File: src/rtl/div_seq_unit_if.sv
// div_seq_unit_if: start/busy/done handshake and operand/result bus for the byte divide unit.
interface div_seq_unit_if;
    logic        start;
    logic        signed_op;
    logic [15:0] dividend;
    logic [7:0]  divisor;
    logic        busy;
    logic        done;
    logic [7:0]  quotient;
    logic [7:0]  remainder;
    logic        div_error;
    modport master (
        output start, signed_op, dividend, divisor,
        input  busy, done, quotient, remainder, div_error
    );
    modport slave (
        input  start, signed_op, dividend, divisor,
        output busy, done, quotient, remainder, div_error
    );
endinterface

File: src/rtl/div_seq_unit.sv
// div_seq_unit: multi-cycle 16/8 restoring DIV/IDIV with 8086 sign and divide-error semantics.
module div_seq_unit (
    input  logic        clk,
    input  logic        rst_n,
    div_seq_unit_if.slave bus
);
    typedef enum logic [2:0] {IDLE, PREP, CALC, FIX, DONE} state_t;
    state_t      state_q, state_d;
    logic [15:0] a_q, a_d;
    logic [8:0]  p_q, p_d;
    logic [7:0]  dvs_q, dvs_d;
    logic [3:0]  cnt_q, cnt_d;
    logic        sop_q, sop_d, sq_q, sq_d, sr_q, sr_d;
    logic [7:0]  quo_q, quo_d, rem_q, rem_d;
    logic        err_q, err_d, busy_q, busy_d, done_q, done_d;
    logic [8:0]  p_sh;
    logic [9:0]  trial;
    logic        ovf;
    always_comb begin
        state_d = state_q;
        a_d     = a_q;
        p_d     = p_q;
        dvs_d   = dvs_q;
        cnt_d   = cnt_q;
        sop_d   = sop_q;
        sq_d    = sq_q;
        sr_d    = sr_q;
        quo_d   = quo_q;
        rem_d   = rem_q;
        err_d   = err_q;
        p_sh    = {p_q[7:0], a_q[15]};
        trial   = {1'b0, p_sh} - {2'b00, dvs_q};
        // dvs_q stays zero through PREP on a zero divisor, so FIX can test it directly
        ovf     = (dvs_q == 8'd0) || (sop_q ? (a_q > 16'd127) : (a_q > 16'd255));
        case (state_q)
            IDLE: if (bus.start) begin
                state_d = PREP;
                a_d     = bus.dividend;
                dvs_d   = bus.divisor;
                sop_d   = bus.signed_op;
            end
            PREP: if (dvs_q == 8'd0) state_d = FIX;
            else begin
                state_d = CALC;
                a_d     = (sop_q && a_q[15]) ? -a_q : a_q;
                dvs_d   = (sop_q && dvs_q[7]) ? -dvs_q : dvs_q;
                sq_d    = sop_q & (a_q[15] ^ dvs_q[7]);
                sr_d    = sop_q & a_q[15];
                p_d     = 9'd0;
                cnt_d   = 4'd0;
            end
            CALC: begin
                p_d   = trial[9] ? p_sh : trial[8:0];
                a_d   = {a_q[14:0], ~trial[9]};
                cnt_d = cnt_q + 4'd1;
                if (cnt_q == 4'd15) state_d = FIX;
            end
            FIX: begin
                err_d   = ovf;
                quo_d   = ovf ? quo_q : (sq_q ? -a_q[7:0] : a_q[7:0]);
                rem_d   = ovf ? rem_q : (sr_q ? -p_q[7:0] : p_q[7:0]);
                state_d = DONE;
            end
            DONE:    state_d = IDLE;
            default: state_d = IDLE;
        endcase
        busy_d = (state_d == PREP) || (state_d == CALC) || (state_d == FIX);
        done_d = (state_d == DONE);
    end
    always_ff @(posedge clk or negedge rst_n) begin
        if (!rst_n) begin
            state_q <= IDLE;
            a_q     <= '0;
            p_q     <= '0;
            dvs_q   <= '0;
            cnt_q   <= '0;
            sop_q   <= 1'b0;
            sq_q    <= 1'b0;
            sr_q    <= 1'b0;
            quo_q   <= '0;
            rem_q   <= '0;
            err_q   <= 1'b0;
            busy_q  <= 1'b0;
            done_q  <= 1'b0;
        end else begin
            state_q <= state_d;
            a_q     <= a_d;
            p_q     <= p_d;
            dvs_q   <= dvs_d;
            cnt_q   <= cnt_d;
            sop_q   <= sop_d;
            sq_q    <= sq_d;
            sr_q    <= sr_d;
            quo_q   <= quo_d;
            rem_q   <= rem_d;
            err_q   <= err_d;
            busy_q  <= busy_d;
            done_q  <= done_d;
        end
    end
    assign bus.busy      = busy_q;
    assign bus.done      = done_q;
    assign bus.quotient  = quo_q;
    assign bus.remainder = rem_q;
    assign bus.div_error = err_q;
endmodule
File: src/flat_wrapper.sv
// flat-port wrapper written by rule: the top's interface ports become plain ports
module div_seq_unit_flat 
  (clk, rst_n, bus_start, bus_signed_op, bus_dividend, bus_divisor, bus_busy, bus_done, bus_quotient, bus_remainder, bus_div_error);
  div_seq_unit_if bus_i ();
  input  logic clk;
  input  logic rst_n;
  input wire logic [$bits(bus_i.start)-1:0] bus_start;
  input wire logic [$bits(bus_i.signed_op)-1:0] bus_signed_op;
  input wire logic [$bits(bus_i.dividend)-1:0] bus_dividend;
  input wire logic [$bits(bus_i.divisor)-1:0] bus_divisor;
  output wire logic [$bits(bus_i.busy)-1:0] bus_busy;
  output wire logic [$bits(bus_i.done)-1:0] bus_done;
  output wire logic [$bits(bus_i.quotient)-1:0] bus_quotient;
  output wire logic [$bits(bus_i.remainder)-1:0] bus_remainder;
  output wire logic [$bits(bus_i.div_error)-1:0] bus_div_error;
  assign bus_i.start = bus_start;
  assign bus_i.signed_op = bus_signed_op;
  assign bus_i.dividend = bus_dividend;
  assign bus_i.divisor = bus_divisor;
  assign bus_busy = bus_i.busy;
  assign bus_done = bus_i.done;
  assign bus_quotient = bus_i.quotient;
  assign bus_remainder = bus_i.remainder;
  assign bus_div_error = bus_i.div_error;
  div_seq_unit u_core (.clk(clk), .rst_n(rst_n), .bus(bus_i));
endmodule
File: config.mk
export PLATFORM = ihp-sg13g2
export DESIGN_NAME = div_seq_unit_flat
export DESIGN_NICKNAME = d
export VERILOG_FILES = /design/src/rtl/div_seq_unit_if.sv /design/src/rtl/div_seq_unit.sv /design/src/flat_wrapper.sv
export SDC_FILE = /design/constraint.sdc
export NUM_CORES = 1
export LEC_CHECK = 0
export ABC_CLOCK_PERIOD_IN_PS = 2040
export BUFFER_PORTS_ARGS = -buffer_cell sg13g2_buf_2
export CORE_MARGIN = 24
export CORE_UTILIZATION = 45
export CTS_CLUSTER_DIAMETER = 120
export CTS_CLUSTER_SIZE = 8
export DETAILED_ROUTE_END_ITERATION = 12
export PLACE_DENSITY = 0.68
export SYNTH_ARGS = -nofsm -noshare
export SYNTH_HDL_FRONTEND = slang
export SYNTH_SLANG_ARGS = --single-unit
File: constraint.sdc
create_clock -name clk -period 2.04 [get_ports clk]
set_clock_uncertainty 0.1 [all_clocks]
set_input_delay 0.408 -clock clk [delete_from_list [all_inputs] [get_ports clk]]
set_output_delay 0.408 -clock clk [all_outputs]
set_load 0.1 [all_outputs]
**Word level (Yosys, flattened, before mapping)**

Index checks and enable logic that the tools add are counted.

- Register bits after elaboration: 61
- Input bits: 28
- Word-level logic and storage cells: 75

- $add $sub $neg: 6
- $lt $le $gt $ge: 2
- Equal/unequal tests: 12
- Multiplexer cells: 20
- Bitwise logic cells: 6
- Reductions and logical operators: 16

Operators by type and width:

| cell | count |
|---|---|
| 8-bit 2-to-1 mux | 7 |
| 16-bit 2-to-1 mux | 3 |
| 16-bit one-hot mux with 3 select lines | 1 |
| 8-bit one-hot mux with 2 select lines | 2 |
| 8-bit negation | 3 |
| 16-bit by 7-bit > comparator with 1-bit output, second input constant | 1 |
| 16-bit by 8-bit > comparator with 1-bit output, second input constant | 1 |
| 16-bit negation | 1 |
| 3-bit by 2-bit equality test with 1-bit output, second input constant | 4 |
| 3-bit one-hot mux with 4 select lines | 1 |
| 9-bit by 8-bit subtractor with 10-bit output | 1 |
| 8-bit logical NOT | 1 |
| 4-bit one-hot mux with 2 select lines | 1 |
| 2-bit AND reduction | 4 |
| 4-bit AND reduction | 2 |
| 3-bit by 1-bit equality test with 1-bit output, second input constant | 2 |
| 3-bit 2-to-1 mux | 2 |
| 4-bit by 1-bit adder with 4-bit output, second input constant | 1 |
| 4-bit equality test, second input constant | 1 |
| 4-bit 2-to-1 mux | 1 |
| 2-bit by 1-bit != test with 1-bit output, second input constant | 2 |
| 2-bit != test, second input constant | 2 |
| 2-bit nonzero test | 2 |
| 3-bit equality test, second input constant | 1 |
| other kinds (8) | 15 |

**Logic depth before layout (Yosys ltp)**

- Depth in word-level cells: 6
- Mapped depth: 11

**Worst setup path after synthesis**

No wires, ideal clock.

- Kind: reg-to-reg
- Start: register u_core.bus.done (netlist name)
- End: register u_core.a_q[9]
- Library setup time: 0.129 ns
- Arrival: 1.298 ns
- Data required time: 1.811 ns
- Path slack: 0.514 ns
- Cell stages (with the launch flop): 9
- Path buffers: 3
- Clock period less this slack: 1.526 ns
- Cells stage by stage: dfrbpq_1 nor2_1 and2_1 buf_1 nor2_1 buf_2 buf_1 a221oi_1 o21ai_1

RTL lines:

| element | line | RTL |
|---|---|---|
| end signal, assigned | div_seq_unit.sv:73 | `a_q <= '0;` |
| end signal, assigned | div_seq_unit.sv:87 | `a_q <= a_d;` |
| end, declared | div_seq_unit.sv:9 | `logic [15:0] a_q, a_d;` |

**Final worst setup path**

- Start: register u_core.dvs_q[1]
- End: register u_core.a_q[6]

- Longest elaborated chain between the ends: 3

RTL lines:

| element | line | RTL |
|---|---|---|
| start, declared | div_seq_unit.sv:11 | `logic [7:0] dvs_q, dvs_d;` |
| start signal, assigned | div_seq_unit.sv:89 | `dvs_q <= dvs_d;` |
| 8-bit logical NOT | div_seq_unit.sv:42 | `PREP: if (dvs_q == 8'd0) state_d = FIX;` |
| 2-bit != test (no line) | - |  |
| 4-bit AND reduction (no line) | - |  |

No other way between the ends.
A chain may end at the register's enable or synchronous reset.

==> summary.txt <==
CLOCKING
-------------------------------------------------------------------------------------------
Setup Fix Bufs, Post-CTS .....................................................            0
Post-CTS resize count ........................................................            0
Number of buffers inserted during clock tree synthesis .......................           17
Count of H-tree levels built during CTS ......................................            4
Clock edge transition at the registers on the reported setup and hold paths ..        30 ps
CTS tree .....................................................................         done
Number of hold buffers added after cts .......................................            0
Clock latency on the worst-skew pair .........................................       340 ps
CTS root buf ................................................................. sg13g2_buf_4
Buffer depth of the longest clock path .......................................            2
Clk sinks ....................................................................           60

TIMING
-------------------------------------------------------------------------------------------
Setup violators final ........................................................            0
Worst slew margin ............................................................        0.813
Tcrit/Tclk final .............................................................        0.841
Number of max-fanout violations in the final report ..........................            1
Number of pins with negative max-slew slack in the final report ..............            0
Unrepaired setup endpoints after global routing ..............................        false
Slew of the pin with the lowest slew margin ..................................       469 ps
Period minus WS final ........................................................      1720 ps
Number of endpoints with negative hold slack in the final report .............            0
Top achievable clock speed ...................................................    0.583 GHz
Setup_tns ....................................................................         0 ps

PLACED DESIGN
-------------------------------------------------------------------------------------------
Post-Place Cell Area .........................................................     7320 µm²
Estimated wirelength of the detail-placed design .............................     10900 µm
Routability Congestion .......................................................        0.487
Buffers on Ports .............................................................           46

LOGIC SYNTHESIS
-------------------------------------------------------------------------------------------
Most frequent cell after synthesis ........................................... sg13g2_o21ai_1
Net Count, Synth .............................................................          510
Dominant synthesized flop cell ............................................... sg13g2_dfrbpq_1
Number of distinct library cells after synthesis .............................           32
Ys Warns .....................................................................            1
Sequential fraction of the synthesis area ....................................        0.414
Mean cell area of the mapped netlist .........................................     14.7 µm²
Ranking of synthesized cells by instance count ............................... sg13g2_o21ai_1, sg13g2_dfrbpq_1, sg13g2_nor2_1
Cell taking the most area after synthesis .................................... sg13g2_dfrbpq_1
Number of storage elements in the synthesis netlist ..........................           60
Top area cells in the synthesized netlist .................................... sg13g2_dfrbpq_1, sg13g2_o21ai_1, sg13g2_nor2_1, sg13g2_nand2_1, sg13g2_xnor2_1
Mapped cell area .............................................................     7110 µm²
Synthesized instance count ...................................................          482
Area share of the leading cell type in the synthesized netlist ...............        0.414

GLOBAL ROUTE
-------------------------------------------------------------------------------------------
GRT Residual Overflow ........................................................            0
First-pass GRT wire length ...................................................     22500 µm
Number of global-route vias before repair ....................................         3527
Maximum number of pins on one net before global-route repair .................           17
Global Route Usage Sum .......................................................       0.0632
Initial antenna violation count ..............................................            0

SETUP PATH
-------------------------------------------------------------------------------------------
Worst path max stage delay ...................................................       250 ps
Critical path peak fanout ....................................................            8
Required time of the worst setup path ........................................      2150 ps
Nature of the critical path endpoint .........................................         flop
Cell Chain, Critical Path .................................................... or3_1 -> nor4_2 -> nor3_1 -> a21oi_1 -> or2_1 -> buf_1 -> mux2_1
Critical register-to-register path startpoint ................................ u_core.dvs_q[1]
Arrival time of the worst setup path .........................................      1830 ps
R2R depth ....................................................................            7
R2R Setup Slk ................................................................       320 ps
Slowest library cell on the worst path ....................................... sg13g2_nor4_2
Worst flop-to-flop path endpoint ............................................. u_core.a_q[6]
Crit Path Class .............................................................. flop to flop
Startpoint Class .............................................................         flop

DIE
-------------------------------------------------------------------------------------------
Die outline height ...........................................................       174 µm
Total I/O pin count ..........................................................           47
Core box area ................................................................    15200 µm²
Horizontal die dimension .....................................................       174 µm
Die outline area .............................................................    30200 µm²
Starting density of the core .................................................        0.469
FP Rows ......................................................................           32
Taps Inserted ................................................................            0

DETAILED ROUTING
-------------------------------------------------------------------------------------------
Avg Vias per Cell ............................................................         6.52
Routed length per placed instance ............................................      25.7 µm
ANT nets after route .........................................................            0
Post-route DRC ...............................................................            0
Via Count ....................................................................         3530
Routed wire length ...........................................................     13900 µm
Number of design-rule violations left by the first detailed-router iteration .          199
Pre-Repair DR Iteration Count ................................................            4

POWER AND IR DROP
-------------------------------------------------------------------------------------------
Worst ir drop on vdd .........................................................      13.6 mV
Pwr/cell area ................................................................   745 nW/µm²
Pleak ........................................................................       505 nW
Overall power ................................................................      5.76 mW

FINISH
-------------------------------------------------------------------------------------------
Area used by multi-input combinational logic .................................     3550 µm²
Post-layout instance area ....................................................     7740 µm²
Fill cell instance count of the final layout .................................          873
Post-layout net count ........................................................          567
Area delta synth->final ......................................................        8.89%
Area of all sequential standard cells ........................................     2940 µm²
Share of post-route cells with drive strength above 1 ........................        0.137
Count of antenna diodes in the layout ........................................            0

RUN
-------------------------------------------------------------------------------------------
Max Cap Violations ...........................................................            0

STATUS
-------------------------------------------------------------------------------------------
Status ....................................................................... finished, violations left
Violations in the final reports .............................................. fanout limit

MIN PATH
-------------------------------------------------------------------------------------------
Type of the tightest min-delay check ......................................... input port to async pin

==> critical path: cells and delay by family (launching register included) <==
family | cells | cell delay [ps]
buffers and inverters | 1 | 220
flip-flops | 1 | 240
multiplexers | 1 | 210
AO/OA/AOI/OAI | 1 | 80
AND/OR/NAND/NOR | 4 | 750
==> worst max-delay path by stage <==
stage / startpoint / end / slack [ps]
5_1_grt: u_core.state_q[0] / u_core.bus.remainder[3] / 220
3_3_place_gp: u_core.state_q[0] / u_core.bus.remainder[5] / 400
4_1_cts: u_core.dvs_q[1] / u_core.a_q[6] / 320
6_report: u_core.dvs_q[1] / u_core.a_q[6] / 320
3_5_place_dp: u_core.dvs_q[1] / u_core.a_q[6] / 350
2_1_floorplan: u_core.bus.done / u_core.a_q[9] / 510
==> where the power goes <==
group	switching (mW)	internal (mW)
clock network	0.341	0.596
logic	1.41	0.816
registers	0.379	2.22
total	2.13	3.63
==> final cells by class <==
cell class / instances / area share
Inverter: 18 / 0.0127
Sequential cell: 60 / 0.380
Timing Repair Buffer: 89 / 0.0945
Multi-Input combinational cell: 353 / 0.459
Clock inverter: 4 / 0.00281
Clock buffer: 17 / 0.0507
==> flip-flops by register name, summed over array words and instances, names as in the netlist <==
name,cells
u_core.a_q,16
u_core.bus.busy,1
u_core.bus.div_error,1
u_core.bus.done,1
u_core.bus.quotient,8
u_core.bus.remainder,8
u_core.cnt_q,4
u_core.dvs_q,8
u_core.p_q,8
u_core.sop_q,1
u_core.sq_q,1
u_core.sr_q,1
u_core.state_q,2
==> stage by stage <==
step / utilization / std cells / worst slack, ps / hold slack (ps)
2_1_floorplan: - / 482 / 514 / 170
3_3_place_gp: 0.483 / 520 / 403 / 183
3_5_place_dp: 0.483 / 520 / 350 / 190
4_1_cts: 0.511 / 541 / 325 / 160
5_1_grt: 0.511 / 541 / 221 / 144
6_report: 0.511 / 541 / 325 / 169
==> cell families after synthesis <==
group / count (synthesis) / synth area share
AOI/OAI and AO/OA: 138 / 0.198
xor gates and xnor gates: 26 / 0.0531
buffers and inverters: 69 / 0.0861
DFF: 60 / 0.414
muxes: 11 / 0.0281
and+or+nand+nor: 178 / 0.221
==> per-layer routing <==
layer / track usage / wire length, µm / vias to the layer above
Metal3: 0.103 / 6420 / 82
Metal5: 0 / 22 / -
Metal2: 0.156 / 7080 / 1613
Metal4: 0 / 362 / 3
Metal1: - / - / 1832
==> cells in the final DEF, fill, tap and decap left out <==
master and count:
sg13g2_o21ai_1 69, sg13g2_dfrbpq_1 60, sg13g2_buf_2 47, sg13g2_nor2_1 43, sg13g2_buf_1 42, sg13g2_nand2_1 34
sg13g2_a21oi_1 24, sg13g2_inv_1 22, sg13g2_nor3_1 22, sg13g2_nand3_1 20, sg13g2_a22oi_1 19, sg13g2_xnor2_1 16
sg13g2_buf_8 16, sg13g2_a221oi_1 12, sg13g2_nor2b_1 11, sg13g2_mux2_1 11, sg13g2_nand2b_1 11, sg13g2_a21o_1 10
sg13g2_xor2_1 10, sg13g2_or2_1 9, sg13g2_nand4_1 6, sg13g2_and2_1 5, sg13g2_or3_1 4, sg13g2_a21oi_2 4
sg13g2_nand3b_1 3, sg13g2_nor4_2 2, sg13g2_or4_1 2, sg13g2_nand2b_2 2, sg13g2_nor2_2 2, sg13g2_nor4_1 1
sg13g2_and3_1 1, sg13g2_buf_4 1
Power figures use the tool's default switching activity.
